`src/rtl/param_deserializer_if.sv`:
```
// rtl/param_deserializer_if.sv - serial input, FIFO output and status bundle for param_deserializer
interface param_deserializer_if #(
    parameter int WIDTH = 8,
    parameter int DEPTH = 4
);
    logic                         data_in;
    logic                         write_in;
    logic                         ack_in;
    logic [WIDTH-1:0]             data_out;
    logic                         data_ready;
    logic                         status_out;
    logic [$clog2(DEPTH+1)-1:0]   count_out;
    logic                         parity_err;

    modport master (
        output data_in, write_in, ack_in,
        input  data_out, data_ready, status_out, count_out, parity_err
    );

    modport slave (
        input  data_in, write_in, ack_in,
        output data_out, data_ready, status_out, count_out, parity_err
    );
endinterface

```
`src/rtl/param_deserializer.sv`:
```
// rtl/param_deserializer.sv - serial-to-parallel deserializer feeding an output FIFO
// Optional even-parity framing when DESER_PARITY_EN is defined.
module param_deserializer #(
    parameter int WIDTH     = 8,
    parameter int DEPTH     = 4,
    parameter int MSB_FIRST = 1
) (
    input  logic                clock_100,
    input  logic                reset,
    param_deserializer_if.slave bus
);

`ifdef DESER_PARITY_EN
    localparam int FRAME = WIDTH + 1;
`else
    localparam int FRAME = WIDTH;
`endif
    localparam int CW   = $clog2(FRAME);
    localparam int PW   = $clog2(DEPTH);
    localparam int CNTW = $clog2(DEPTH + 1);

    typedef enum logic [0:0] {
        RECV = 1'b0,
        HOLD = 1'b1
    } state_t;

    state_t           r_state;
    logic             r_status;
    logic [CW-1:0]    r_bit_cnt;
    logic [WIDTH-1:0] r_shift;
    logic             r_parity_err;

    logic [WIDTH-1:0] r_mem [DEPTH];
    logic [PW-1:0]    r_wr_ptr;
    logic [PW-1:0]    r_rd_ptr;
    logic [CNTW-1:0]  r_count;

    logic             w_accept;
    logic             w_last;
    logic             w_par_ok;
    logic             w_full;
    logic             w_pop;
    logic             w_push;
    logic [WIDTH-1:0] w_shifted;
    logic [WIDTH-1:0] w_word;
    logic [WIDTH-1:0] w_push_data;

    assign w_accept = bus.write_in && (r_state == RECV);
    assign w_full   = (r_count == CNTW'(DEPTH));
    assign w_pop    = bus.ack_in && (r_count != '0);

    assign w_shifted = (MSB_FIRST != 0) ? {r_shift[WIDTH-2:0], bus.data_in}
                                        : {bus.data_in, r_shift[WIDTH-1:1]};

`ifdef DESER_PARITY_EN
    // The final frame bit is parity only; the data word is already complete in r_shift.
    assign w_last   = (r_bit_cnt == CW'(WIDTH));
    assign w_word   = r_shift;
    assign w_par_ok = ~(^r_shift ^ bus.data_in);
`else
    assign w_last   = (r_bit_cnt == CW'(WIDTH - 1));
    assign w_word   = w_shifted;
    assign w_par_ok = 1'b1;
`endif

    // A concurrent pop frees the slot, so a full FIFO still accepts a push on that edge.
    always_comb begin
        w_push      = 1'b0;
        w_push_data = w_word;
        if (r_state == HOLD) begin
            w_push      = w_pop;
            w_push_data = r_shift;
        end else if (w_accept && w_last && w_par_ok && (!w_full || w_pop)) begin
            w_push = 1'b1;
        end
    end

    always_ff @(posedge clock_100) begin
        if (reset) begin
            r_state      <= RECV;
            r_status     <= 1'b1;
            r_bit_cnt    <= '0;
            r_shift      <= '0;
            r_parity_err <= 1'b0;
        end else begin
            r_parity_err <= 1'b0;
            case (r_state)
                RECV: begin
                    if (w_accept) begin
                        if (!w_last) begin
                            r_shift   <= w_shifted;
                            r_bit_cnt <= r_bit_cnt + CW'(1);
                        end else begin
                            r_bit_cnt <= '0;
                            r_shift   <= w_word;
                            if (!w_par_ok) begin
                                r_parity_err <= 1'b1;
                            end else if (w_full && !w_pop) begin
                                r_state  <= HOLD;
                                r_status <= 1'b0;
                            end
                        end
                    end
                end
                HOLD: begin
                    if (w_pop) begin
                        r_state  <= RECV;
                        r_status <= 1'b1;
                    end
                end
                default: begin
                    r_state  <= RECV;
                    r_status <= 1'b1;
                end
            endcase
        end
    end

    always_ff @(posedge clock_100) begin
        if (reset) begin
            r_wr_ptr <= '0;
            r_rd_ptr <= '0;
            r_count  <= '0;
        end else begin
            if (w_push) begin
                r_mem[r_wr_ptr] <= w_push_data;
                r_wr_ptr        <= r_wr_ptr + PW'(1);
            end
            if (w_pop) begin
                r_rd_ptr <= r_rd_ptr + PW'(1);
            end
            if (w_push && !w_pop) begin
                r_count <= r_count + CNTW'(1);
            end else if (!w_push && w_pop) begin
                r_count <= r_count - CNTW'(1);
            end
        end
    end

    assign bus.data_out   = (r_count != '0) ? r_mem[r_rd_ptr] : '0;
    assign bus.data_ready = (r_count != '0);
    assign bus.status_out = r_status;
    assign bus.count_out  = r_count;
`ifdef DESER_PARITY_EN
    assign bus.parity_err = r_parity_err;
`else
    assign bus.parity_err = 1'b0;
`endif

endmodule

```
`src/flat_wrapper.sv`:
```
// flat-port wrapper written by rule: the top's interface ports become plain ports
module param_deserializer_flat 
#(
    parameter int WIDTH     = 8,
    parameter int DEPTH     = 4,
    parameter int MSB_FIRST = 1
)
  (clock_100, reset, bus_data_in, bus_write_in, bus_ack_in, bus_data_out, bus_data_ready, bus_status_out, bus_count_out, bus_parity_err);
  param_deserializer_if #(.WIDTH(WIDTH), .DEPTH(DEPTH)) bus_i ();
  input  logic clock_100;
  input  logic reset;
  input wire logic [$bits(bus_i.data_in)-1:0] bus_data_in;
  input wire logic [$bits(bus_i.write_in)-1:0] bus_write_in;
  input wire logic [$bits(bus_i.ack_in)-1:0] bus_ack_in;
  output wire logic [$bits(bus_i.data_out)-1:0] bus_data_out;
  output wire logic [$bits(bus_i.data_ready)-1:0] bus_data_ready;
  output wire logic [$bits(bus_i.status_out)-1:0] bus_status_out;
  output wire logic [$bits(bus_i.count_out)-1:0] bus_count_out;
  output wire logic [$bits(bus_i.parity_err)-1:0] bus_parity_err;
  assign bus_i.data_in = bus_data_in;
  assign bus_i.write_in = bus_write_in;
  assign bus_i.ack_in = bus_ack_in;
  assign bus_data_out = bus_i.data_out;
  assign bus_data_ready = bus_i.data_ready;
  assign bus_status_out = bus_i.status_out;
  assign bus_count_out = bus_i.count_out;
  assign bus_parity_err = bus_i.parity_err;
  param_deserializer #(.WIDTH(WIDTH), .DEPTH(DEPTH), .MSB_FIRST(MSB_FIRST)) u_core (.clock_100(clock_100), .reset(reset), .bus(bus_i));
endmodule
```
`config.mk`:
```
export PLATFORM = asap7
export DESIGN_NAME = param_deserializer_flat
export DESIGN_NICKNAME = d
export VERILOG_FILES = /design/src/rtl/param_deserializer_if.sv /design/src/rtl/param_deserializer.sv /design/src/flat_wrapper.sv
export SDC_FILE = /design/constraint.sdc
export NUM_CORES = 1
export LEC_CHECK = 0
export BUFFER_PORTS_ARGS = -buffer_cell BUFx2_ASAP7_75t_R
export CORE_ASPECT_RATIO = 0.5
export CORE_MARGIN = 2.5
export CORE_UTILIZATION = 60
export CORNER = TC
export CTS_CLUSTER_SIZE = 40
export DETAILED_ROUTE_END_ITERATION = 8
export PLACE_DENSITY = 0.84
export SYNTH_ARGS = -nofsm -noshare
export SYNTH_HDL_FRONTEND = slang
export SYNTH_SLANG_ARGS = --single-unit
```
`constraint.sdc`:
```
# times in ps, capacitances in fF
create_clock -name clock_100 -period 301 [get_ports clock_100]
set_input_delay 60.2 -clock clock_100 [delete_from_list [all_inputs] [get_ports clock_100]]
set_output_delay 60.2 -clock clock_100 [all_outputs]
set_load 3 [all_outputs]
```
==> results of run 1 <==
## synth_stat cells
cell type | n | share of area, %
OR3x1_ASAP7_75t_R | 21 | 4.8
XNOR2x2_ASAP7_75t_R | 4 | 1.7
INVx3_ASAP7_75t_R | 1 | 0.19
OR4x1_ASAP7_75t_R | 1 | 0.27
AO33x2_ASAP7_75t_R | 1 | 0.38
NAND3x1_ASAP7_75t_R | 1 | 0.42
OA211x2_ASAP7_75t_R | 24 | 7.3
OA21x2_ASAP7_75t_R | 10 | 2.7
XOR2x2_ASAP7_75t_R | 1 | 0.42
BUFx4_ASAP7_75t_R | 1 | 0.27
INVx2_ASAP7_75t_R | 1 | 0.15
AO221x1_ASAP7_75t_R | 1 | 0.38
NOR2x1_ASAP7_75t_R | 4 | 0.91
AND3x1_ASAP7_75t_R | 21 | 4.8
AO21x1_ASAP7_75t_R | 9 | 2.0
BUFx2_ASAP7_75t_R | 13 | 2.5
BUFx4f_ASAP7_75t_R | 2 | 0.61
AOI21x1_ASAP7_75t_R | 17 | 5.2
AOI22x1_ASAP7_75t_R | 1 | 0.38
AO32x1_ASAP7_75t_R | 1 | 0.30
TIELOx1_ASAP7_75t_R | 1 | 0.11
NAND2x2_ASAP7_75t_R | 2 | 0.76
INVx1_ASAP7_75t_R | 33 | 3.8
BUFx3_ASAP7_75t_R | 1 | 0.23
NOR2x2_ASAP7_75t_R | 2 | 0.76
NAND2x1_ASAP7_75t_R | 30 | 6.8
AND2x2_ASAP7_75t_R | 16 | 3.6
OR2x2_ASAP7_75t_R | 4 | 0.91
FAx1_ASAP7_75t_R | 1 | 0.53
AND4x1_ASAP7_75t_R | 1 | 0.27
NOR3x1_ASAP7_75t_R | 1 | 0.42
OAI21x1_ASAP7_75t_R | 18 | 5.5
DFFHQNx1_ASAP7_75t_R | 54 | 41
## registers in the layout, indices dropped and copies added (netlist names), named ones only
signal,count
u_core.r_wr_ptr,2
u_core.r_state,1
u_core.r_bit_cnt,3
u_core.r_shift,8
u_core.bus.count_out,3
u_core.r_rd_ptr,2
u_core.bus.status_out,1
u_core.r_mem,32
## worst min path at each step
| stage | startpoint | endpoint | slack [ps] | depth (start not counted) |
|---|---|---|---|---|
| 2_1_floorplan | u_core.r_mem[3][6] | u_core.r_mem[3][6] | 50 | 1 |
| 3_3_place_gp | u_core.r_mem[3][3] | u_core.r_mem[3][3] | 51 | 1 |
| 3_5_place_dp | u_core.r_mem[3][0] | u_core.r_mem[3][0] | 52 | 1 |
| 4_1_cts | reset | u_core.bus.count_out[2] | 20 | 2 |
| 5_1_grt | reset | u_core.bus.count_out[2] | 19 | 2 |
| 6_report | reset | u_core.bus.count_out[2] | 20 | 2 |
## per-layer routing
layer | vias up | part of all wire (%)
M7 | - | 0
M6 | 0 | 0.16
M5 | 4 | 2.2
M4 | 19 | 8.4
M3 | 97 | 46
M2 | 1389 | 43
M1 | 1043 | -
## area by class of cell
type	instances	area share [%]
repair buffers	31	6.85
inverters	35	3.76
clock inverters	2	0.418
well taps	40	2.78
multi-input cells	192	47.3
flip-flops and latches	54	37.6
clock buffers	5	1.22
tie cells	1	0.104
## kinds of logic after synthesis
group	Yosys count	share of synthesized area, %
buffers and inverters	52	7.65
AO/OA/AOI/OAI	82	24.0
flip-flops	54	40.9
XOR/XNOR	5	2.08
adder cells (fa/ha/maj)	1	0.530
AND/OR/NAND/NOR	104	24.7
other	1	0.114
## cell usage in the layout, fill, tap and decap left out, types with 3 or more instances in the layout
cell,count
INVx1_ASAP7_75t_R,33
OR3x1_ASAP7_75t_R,21
BUFx3_ASAP7_75t_R,18
NAND2x2_ASAP7_75t_R,3
BUFx2_ASAP7_75t_R,9
DFFHQNx1_ASAP7_75t_R,54
NAND2x1_ASAP7_75t_R,29
XNOR2x2_ASAP7_75t_R,4
BUFx6f_ASAP7_75t_R,3
BUFx4_ASAP7_75t_R,5
AO21x1_ASAP7_75t_R,9
OA211x2_ASAP7_75t_R,24
OA21x2_ASAP7_75t_R,10
AOI21x1_ASAP7_75t_R,17
AND2x2_ASAP7_75t_R,16
NOR2x1_ASAP7_75t_R,4
OAI21x1_ASAP7_75t_R,18
AND3x1_ASAP7_75t_R,21
OR2x2_ASAP7_75t_R,4
## report_power, final
group | total [uW] | switching (uW) | internal (uW)
sequential | 252 | 13.1 | 239
clock | 101 | 66.8 | 34.0
combinational | 374 | 173 | 201
total | 726 | 253 | 473
## worst max-delay path: stages (launching register included)
cell                  delay (ps)
DFFHQNx1_ASAP7_75t_R          58
BUFx10_ASAP7_75t_R            34
NAND2x1_ASAP7_75t_R           12
OA211x2_ASAP7_75t_R           37
OA21x2_ASAP7_75t_R            24
BUFx3_ASAP7_75t_R             21
## stage by stage
stage / utilization [%] / setup WS [ps] / area [um2] / total power, uW / cells
after floorplan: - / 27.6 / 38.5 / 511 / 299
after global routing: 68.8 / -16.9 / 41.9 / 754 / 360
final: 68.8 / -11.7 / 41.9 / 726 / 360
after detailed placement: 66.7 / 15.5 / 40.6 / 602 / 351
after global placement: 66.7 / 22.2 / 40.6 / 598 / 351
after CTS: 68.7 / -8.31 / 41.8 / 733 / 360
## timing repair
item | 4_1_cts | 5_1_grt
setup endpoints to repair | 8 | 8
hold buffers | 0 | 0
hold endpoints to repair | 0 | 0
pin swaps | 0 | 0
setup buffers | 2 | 0
resized for setup | 12 | 1
==> metrics.md, run 1 <==
| Metric | Value |
|---|---|
| Number of unique standard cell types used by synthesis | 33 |
| Hold Fails Final Rpt | 0 |
| Period utilisation layout | 104% |
| Number of cell instances on the worst register-to-register path | 7 |
| Worst-Margin Slew | roughly 78 ps |
| Maximum level of the CTS H-tree | 2 |
| Port Buffers | 17 |
| Clk sink count | 54 |
| Cell Rows | 20 |
| Clk_skew | 3.93 ps |
| Run status | finished with violations |
| Antenna diodes | 0 |
| Crit path required time | 241 ps |
| Worst R2R End | u_core.r_mem[0][5] |
| M4 layer usage reported by global route | approximately 1.5% |
| Root buffer cell | BUFx4_ASAP7_75t_R |
| Category of the worst setup path capture point | primary output |
| Maximum operating frequency | about 3200 MHz |
| GP Congestion | between 0.5 and 0.6 |
| Power density over the cells | around 17000 nW/um2 |
| Type of the worst setup path | register to primary output |
| Average wire per standard cell | 1.78 um |
| First-pass GRT wire length | ~1100 um |
| Sum of net half-perimeters after detailed placement | 500 um |
| Total of flip-flops plus latches after synthesis | 54 |
| Wire length the detailed router placed on M2 | 274 um |
| Mapped Cells | 299 |
| Max-slew headroom at the worst pin | about 76% |
| M2 GRT Util | about 11% |
| Wire length on M3 | a little under 300 um |
| Number of optimization iterations in the first detailed-route pass | 3 |
| Horizontal extent of the die | around 16 um |
| Area used by multi-input combinational logic | 19.8 um2 |
| Count of fill cells added during filler insertion | 330 |
| Reg2Reg Setup Slack | 16 ps |
| Sequential cell area fraction in the yosys report | 40.9% |
| Max clock buf depth | 2 |
| Worst IR Drop VDD | 12.7 mV |
| Total routed wirelength | approximately 640 um |
| Count of nets left with antenna violations after detail routing | 0 |
| Combined flip-flop and latch cell area | 15.7 um2 |
| Unrepaired setup endpoints after global routing | true |
| Core box area | 60.9 um2 |
| Via-per-instance ratio | a little over 7 |
| Startpoint Class | register |
| M4 wire len | 54 um |
| Final setup violating endpoints | 8 |
| DIE AREA | 174 um2 |
| Post-synthesis area per instance | 0.129 um2 |
| Initial cell density of the core | 63.2% |
| GRT busiest layer | M2 |
| Accumulated negative setup slack | -76.1 ps |
| Number of placed I/O pins | 19 |
| Max-cap violation count | 0 |
| Largest net degree at the start of global routing | 33 |
| DIE HEIGHT | ~11 um |
| DR vias | 2552 |
| Failing checks | negative setup slack |
| NumNets Final | 326 |
| Critical path destination | bus_data_out[2] |
| Cts bufs inserted | 5 |
| Highest fanout seen on the critical path | 32 |
| Worst hold-check path type | input pin to register |
| Signal arrival time at the worst endpoint | ~250 ps |
| Yosys warnings | 1 |
| Iter 0 DRT Violations | 73 |
| Area Overhead vs Synth | 8.86% |
| Worst-path clk slew | 28 ps |
| Leakage power | just over 0.04 uW |
| M3 layer usage reported by global route | under 10% |
| Cell Area, Synth | around 38 um2 |
| Slew Viols, Final | 0 |
| Vias in the first global route | approximately 2300 |
| Origin of the critical flop-to-flop path | u_core.bus.count_out[1] |
| Fin worst setup slack | -11.7 ps |
| Fraction of final layout cells with drive strength greater than 1 | roughly a third |
| Post-Synthesis Net Count | between 300 and 400 |
| All-layer global routing usage | approximately 4.5% |
| Detailed-route DRC error count | 0 |
| Clock latency of the later-clocked register in the worst-skew pair | between 50 and 60 ps |
| CTS tree | done |
| Total congestion overflow after global routing | 0 |
| Worst-case hold slack | around 20 ps |
| Final Critical Period | between 300 and 400 ps |
Note: power is estimated with default switching activity, not from simulation.
==> inputs of run 2 (changes only) <==
REMOVE_ABC_BUFFERS = 1   (was default)
==> run 2 against run 1 <==
The flow still finishes with violations (negative setup slack). First-iteration DRC count shrank 49%. Sequential share of layout area shrank 0.12 points. Critical path depth is the same. Wire length grew 8.1%. Largest cell class unchanged. Worst hold slack gained 2.1 ps. Cell area grew 0.31%. Fmax grew 1.5%. Utilization grew 0.22 points. Total power grew 2.2%.
==> metrics.md, run 2 (synthesis gave the netlist of run 1 again) <==
| Metric | Value |
|---|---|
| Number of cell instances on the worst register-to-register path | 7 (unchanged) |
| Post-CTS Hold Fix Bufs | 0 (unchanged) |
| Max-slew headroom at the worst pin | 73.6% (-1.9 points) |
| Max clock buf depth | 2 (unchanged) |
| Reg2Reg Setup Slack | 18 ps (+2 ps) |
| Port Buffers | 17 (unchanged) |
| Slew Viols, Final | 0 (unchanged) |
| Leading cell types in the layout, fill and taps excluded | DFFHQNx1_ASAP7_75t_R, INVx1_ASAP7_75t_R, NAND2x1_ASAP7_75t_R, OA211x2_ASAP7_75t_R |
| Core box area | 60.9 um2 (unchanged) |
| Worst-Margin Slew | 84.4 ps (+6.05 ps) |
| Accumulated negative setup slack | -41.5 ps (+34.6 ps) |
| Highest fanout seen on the critical path | 32 (unchanged) |
| Flop pwr share | 33.9% (-0.8 points) |
| Stage delay of the slowest cell on the critical path | 57 ps (about the same) |
| Worst IR Drop VDD | 9.59 mV (-25%) |
| Detailed-route DRC error count | 0 (unchanged) |
| Fin util | 69.0% (+0.22 points) |
| Flip-flop count of the largest register, all copies and words added | 32 (unchanged) |
| Clk sink count | 54 (unchanged) |
| DR vias | 2574 (+0.86%) |
| Hold path start | reset |
| CTS tree | done |
| Clock latency of the later-clocked register in the worst-skew pair | 58 ps (about the same) |
| GP Congestion | 0.528 (-6.3%) |
| DIE HEIGHT | 10.7 um (unchanged) |
| Average wire per standard cell | 1.93 um (+8.1%) |
| Power density over the cells | 17700 nW/um2 (+1.9%) |
| Fin worst setup slack | -6.92 ps (+4.76 ps) |
| All-layer global routing usage | 4.90% (+0.39 points) |
| Clk_skew | 3.87 ps (-0.0652 ps) |
| Crit path required time | 241 ps (about the same) |
| Sum of net half-perimeters after detailed placement | 510 um (+1.9%) |
| Critical path cell sequence | BUFx10 -> NAND2x1 -> OA211x2 -> OA21x2 -> BUFx3 |
| Post-Place Worst Slack | 16.8 ps (+1.36 ps) |
| Root buffer cell | BUFx4_ASAP7_75t_R |
| Iter 0 DRT Violations | 37 (-49%) |
| Total non-filler cell area in the finished layout | 42.0 um2 (+0.31%) |
| Worst hold-check path type | input pin to register |
| Clock network fraction of total power | 13.9% (about the same) |
| Final Critical Period | 308 ps (-4.76 ps) |
| Run status | finished with violations |
| Logic gate share of total power | 52.3% (+0.8 points) |
| Failing checks | negative setup slack |
| Crit-path slowest cell | DFFHQNx1_ASAP7_75t_R |
| Period utilisation layout | 102% (-1.6 points) |
| Origin of the critical flop-to-flop path | u_core.bus.count_out[1] |
| Regs by FF count | u_core.r_mem x32, u_core.r_shift x8 |
| Antenna diodes | 0 (unchanged) |
| Leakage power | 0.0413 uW (+0.68%) |
| Horizontal extent of the die | 16.3 um (unchanged) |
| Cells on Worst Hold Path | 2 (unchanged) |
| Reported net switching power | 256 uW (+1.2%) |
| Count of nets left with antenna violations after detail routing | 0 (unchanged) |
| Final setup violating endpoints | 8 (unchanged) |
| Switching part of the total | 34.5% (-0.33 points) |
| Hold Fails Final Rpt | 0 (unchanged) |
| Commonest non-fill, non-tap cell in the layout | DFFHQNx1_ASAP7_75t_R |
| Cell Rows | 20 (unchanged) |
| Vias in the first global route | 2379 (+2.3%) |
| Unrepaired setup endpoints after global routing | true |
| Category of the worst setup path capture point | primary output |
| Number of optimization iterations in the first detailed-route pass | 4 (+1) |
| Initial cell density of the core | 63.2% (unchanged) |
| Signal arrival time at the worst endpoint | 248 ps (-5 ps) |
| Fraction of final layout cells with drive strength greater than 1 | 32.8% (unchanged) |
| Worst R2R End | u_core.r_mem[0][3] |
| Via-per-instance ratio | 7.15 (+0.86%) |
| Type of the worst setup path | register to primary output |
| DIE AREA | 174 um2 (unchanged) |
| Internal cell power | 486 uW (+2.7%) |
| Max-cap violation count | 0 (unchanged) |
| Maximum operating frequency | 3250 MHz (+1.5%) |
| Maximum level of the CTS H-tree | 2 (unchanged) |
| Number of placed I/O pins | 19 (unchanged) |
| Cts bufs inserted | 5 (unchanged) |
| NumNets Final | 326 (unchanged) |
| Hold EP | u_core.bus.count_out[2] |
| Cell Area, Placed | 40.6 um2 (unchanged) |
| Startpoint Class | register |
| Total congestion overflow after global routing | 0 (unchanged) |
| Largest net degree at the start of global routing | 33 (unchanged) |
| Total routed wirelength | 693 um (+8.1%) |
| Worst-path clk slew | 27 ps (about the same) |
| First-pass GRT wire length | 1130 um (+6.9%) |
| Largest register by flop count | u_core.r_mem |
| Area Overhead vs Synth | 9.21% |
==> run 2: how the worst max path moves through the flow <==
stage / end / slack, ps / cells after the start
after CTS: bus_data_out[5] / -5 / 5
after global placement: u_core.r_mem[3][1] / 24 / 6
after global routing: bus_data_out[5] / -13 / 5
final: bus_data_out[4] / -7 / 5
after floorplan: u_core.r_wr_ptr[0] / -92 / 5
after detailed placement: u_core.r_mem[3][2] / 17 / 6
==> run 2: cell type report <==
| class | instances | area, um2 |
|---|---|---|
| multi-input cells | 192 | 19.8 |
| clock inverters | 1 | 0.0729 |
| well taps | 40 | 1.17 |
| flip-flops and latches | 54 | 15.7 |
| fillers | 306 | 18.9 |
| tie cells | 1 | 0.0437 |
| clock buffers | 6 | 0.627 |
| repair buffers | 31 | 2.99 |
| inverters | 35 | 1.57 |
==> run 2: routing by layer <==
layer  vias up  share of wire, %  global-route usage (%)  routed length, um
M1        1043                 -                       -                  -
M2        1374                38                    11.0                260
M3         141                51                    9.92                352
M4          16               9.5                    1.49                 66
M5           0               2.0                    1.27                 14
M6           0                 0                       0                  0
M7           -                 0                       0                  0
==> run 2: critical path, delay by kind of cell (launching register included) <==
| family | cells | cell delay, ps |
|---|---|---|
| AO/OA/AOI/OAI | 2 | 61 |
| flip-flops | 1 | 57 |
| buffers and inverters | 2 | 55 |
| AND/OR/NAND/NOR | 1 | 12 |
==> run 2: power by group through the flow <==
stage,Sequential [uW],Clock [uW],Combinational (uW)
6_report,251,103,388
5_1_grt,252,108,405
4_1_cts,251,103,393
3_5_place_dp,264,0,339
3_3_place_gp,264,0,334
2_1_floorplan,270,0,233
==> run 2: metrics by stage <==
stage | hold WS (ps) | std cells | total power [uW]
finish | 22.2 | 360 | 742
global route | 21.7 | 360 | 766
CTS | 20.9 | 360 | 747
detailed placement | 52.0 | 351 | 603
global placement | 51.7 | 351 | 598
floorplan | 50.2 | 282 | 504
==> run 2: repair_timing <==
item	in CTS	in global routing
resized for setup	14	1
setup buffers	2	0
setup endpoints to repair	8	8
==> inputs of run 3 (changes only) <==
==> constraint.sdc (replaced) <==
# times in ps, capacitances in fF
create_clock -name clock_100 -period 390 [get_ports clock_100]
set_input_delay 19.5 -clock clock_100 [delete_from_list [all_inputs] [get_ports clock_100]]
set_output_delay 19.5 -clock clock_100 [all_outputs]
set_load 3 [all_outputs]
==> run 3 against run 2 <==
Global-route usage shrank 0.23 points. The run now ends clean. Wire length decreased by 7.6%. Largest cell class unchanged. Cell area fell by 2.3%. Clock skew is 0.34 ps higher. Combinational power is 37% lower.
==> metrics.md, run 3 (synthesis gave the netlist of run 1 again) <==
| Metric | Value |
|---|---|
| Leading cell types in the layout, fill and taps excluded | DFFHQNx1_ASAP7_75t_R, INVx1_ASAP7_75t_R, NAND2x1_ASAP7_75t_R, OA211x2_ASAP7_75t_R |
| Hold EP | u_core.bus.status_out |
| Number of cell instances on the worst register-to-register path | 6 (-1) |
| Detailed-route DRC error count | 0 (unchanged) |
| Area used by multi-input combinational logic | 19.8 um2 (-0.29%) |
| Highest fanout seen on the critical path | 9 (-72%) |
| Category of the worst setup path capture point | primary output |
| GP Congestion | 0.531 (+0.66%) |
| Number of optimization iterations in the first detailed-route pass | 3 (-1) |
| Area Overhead vs Synth | 6.74% |
| Run status | finished, final reports clean |
| Worst hold-check path type | input pin to register |
| Signal arrival time at the worst endpoint | 282 ps (+34 ps) |
| M4 layer usage reported by global route | 1.40% (-0.090 points) |
| Reg2Reg Setup Slack | 99 ps (+81 ps) |
| Period utilisation layout | 77.2% |
| Final Critical Period | ~300 ps |
| Power density over the cells | 12900 nW/um2 (-27%) |
| Regs by FF count | u_core.r_mem x32, u_core.r_shift x8 |
| Cells on Worst Hold Path | 3 (+1) |
| Clk_skew | 4.21 ps (+0.341 ps) |
| DIE AREA | 174 um2 (unchanged) |
| Port Buffers | 17 (unchanged) |
| Horizontal extent of the die | 16.3 um (unchanged) |
| Count of nets left with antenna violations after detail routing | 0 (unchanged) |
| Type of the worst setup path | register to primary output |
| Critical path cell sequence | INVx1 -> OA211x2 -> OA21x2 -> BUFx2 |
| Sum of net half-perimeters after detailed placement | 480 um (-5.9%) |
| Root buffer cell | BUFx4_ASAP7_75t_R |
| Clk sink count | 54 (unchanged) |
| Total congestion overflow after global routing | 0 (unchanged) |
| Number of placed I/O pins | 19 (unchanged) |
| Initial cell density of the core | 63.2% (unchanged) |
| Largest net degree at the start of global routing | 33 (unchanged) |
| DR vias | 2530 (-1.7%) |
| Maximum level of the CTS H-tree | 2 (unchanged) |
| M2 GRT Util | 10.6% (-0.38 points) |
| Slew Viols, Final | 0 (unchanged) |
| Worst-Margin Slew | 106 ps (+21.6 ps) |
| Iter 0 DRT Violations | 38 (+2.7%) |
| Max-slew headroom at the worst pin | 66.9% (-6.8 points) |
| Worst R2R End | u_core.r_mem[1][3] |
| Flip-flop count of the largest register, all copies and words added | 32 (unchanged) |
| Total routed wirelength | 640 um (-7.6%) |
| Worst-path clk slew | 31 ps (+5 ps) |
| CTS tree | done |
| Antenna diodes | 0 (unchanged) |
| Family with the most delay on the worst path | flip-flops |
| Worst IR Drop VDD | 7.68 mV (-20%) |
| Post-cts repair resize count | 0 (-14) |
| GRT busiest layer | M2 |
| Cts bufs inserted | 5 (unchanged) |
| Count of fill cells added during filler insertion | 335 (+9.5%) |
| Number of buffer and inverter instances along the worst setup path | 2 (unchanged) |
| Combined flip-flop and latch cell area | 15.7 um2 (unchanged) |
| Worst-case hold slack | 4.68 ps (-17.5 ps) |
| All-layer global routing usage | 4.67% (-0.23 points) |
| M3 layer usage reported by global route | 9.26% (-0.66 points) |
| Average wire per standard cell | 1.80 um (-6.6%) |
| Hold Fails Final Rpt | 0 (unchanged) |
| Final setup violating endpoints | 0 (-8) |
| Max clock buf depth | 2 (unchanged) |
| Hold path start | reset |
| Origin of the critical flop-to-flop path | u_core.bus.count_out[1] |
| DIE HEIGHT | 10.7 um (unchanged) |
| Cell Rows | 20 (unchanged) |
| Max-cap violation count | 0 (unchanged) |
| Commonest non-fill, non-tap cell in the layout | DFFHQNx1_ASAP7_75t_R |
| Largest register by flop count | u_core.r_mem |
| Clock latency of the later-clocked register in the worst-skew pair | 60 ps (+2 ps) |
| Maximum operating frequency | approximately 3300 MHz |
| Fraction of final layout cells with drive strength greater than 1 | 31.6% (-1.2 points) |
| Unrepaired setup endpoints after global routing | false |
| Post-route insts no fill | 356 (-1.1%) |
| First-pass GRT wire length | 1070 um (-5.1%) |
| NumNets Final | 321 (-1.5%) |
| Crit path required time | 371 ps (+130 ps) |
| Via-per-instance ratio | 7.11 (-0.61%) |
| Placed cells | 345 (-1.7%) |
| Vias in the first global route | 2336 (-1.8%) |
| Startpoint Class | register |
| Core box area | 60.9 um2 (unchanged) |
| Leakage power | 0.0388 uW (-6.0%) |
| Stage delay of the slowest cell on the critical path | 82 ps (+25 ps) |
| Crit-path slowest cell | DFFHQNx1_ASAP7_75t_R |
[run 3: what timing repair did]
action | in CTS | in global routing
endpoints found under the hold margin | 5 | 0
hold buffers | 3 | 0
setup buffers | 0 | 0
[run 3: power breakdown]
| group | internal (uW) | switching [uW] | leakage, uW |
|---|---|---|---|
| clock | 28.3 | 57.4 | 0.000981 |
| sequential | 184 | 17.4 | 0.0117 |
| combinational | 125 | 119 | 0.0261 |
[run 3: worst max-delay path by stage]
stage | slack, ps | cells after the start | endpoint | from
final | 89 | 4 | bus_data_out[6] | register
after global routing | 78 | 4 | bus_data_out[6] | register
after CTS | 86 | 4 | bus_data_out[6] | register
after detailed placement | 104 | 6 | u_core.r_mem[3][1] | u_core.bus.count_out[1]
after global placement | 109 | 6 | u_core.r_mem[0][0] | u_core.r_state
after floorplan | -3 | 5 | u_core.r_wr_ptr[0] | u_core.r_state
[run 3: layer usage]
metal  wire length (um)  vias to the layer above  part of all wire (%)
M1                    -                     1034                     -
M2                  256                     1338                    40
M3                  306                      140                    48
M4                   60                       18                   9.4
M5                   15                        0                   2.3
M6                    0                        0                     0
M7                    0                        -                     0
[run 3: through the flow]
step	instance area [um2]	TNS, ps	worst slack, ps	total power (uW)	util (%)
3_3_place_gp	40.1	0	109	456	65.7
2_1_floorplan	37.1	-2.66	-2.66	389	-
5_1_grt	41.1	0	78.2	552	67.4
3_5_place_dp	40.1	0	104	458	65.7
6_report	41.1	0	88.9	532	67.4
4_1_cts	41.1	0	85.8	538	67.4
[run 3: final cells by class]
class	count	share of cell area (%)
tie	1	0.106
inverter	35	3.83
clock inverter	3	0.745
tap	40	2.84
clock buffer	5	1.24
sequential	54	38.3
timing repair buffer	26	4.83
multi-input combinational	192	48.1
[run 3: worst register-to-register path: stages (launching register included)]
cell and delay (ps):
DFFHQNx1_ASAP7_75t_R 76, NAND3x1_ASAP7_75t_R 38, AND2x2_ASAP7_75t_R 38, AOI22x1_ASAP7_75t_R 34, BUFx3_ASAP7_75t_R 44, OR3x1_ASAP7_75t_R 37
OAI21x1_ASAP7_75t_R 10
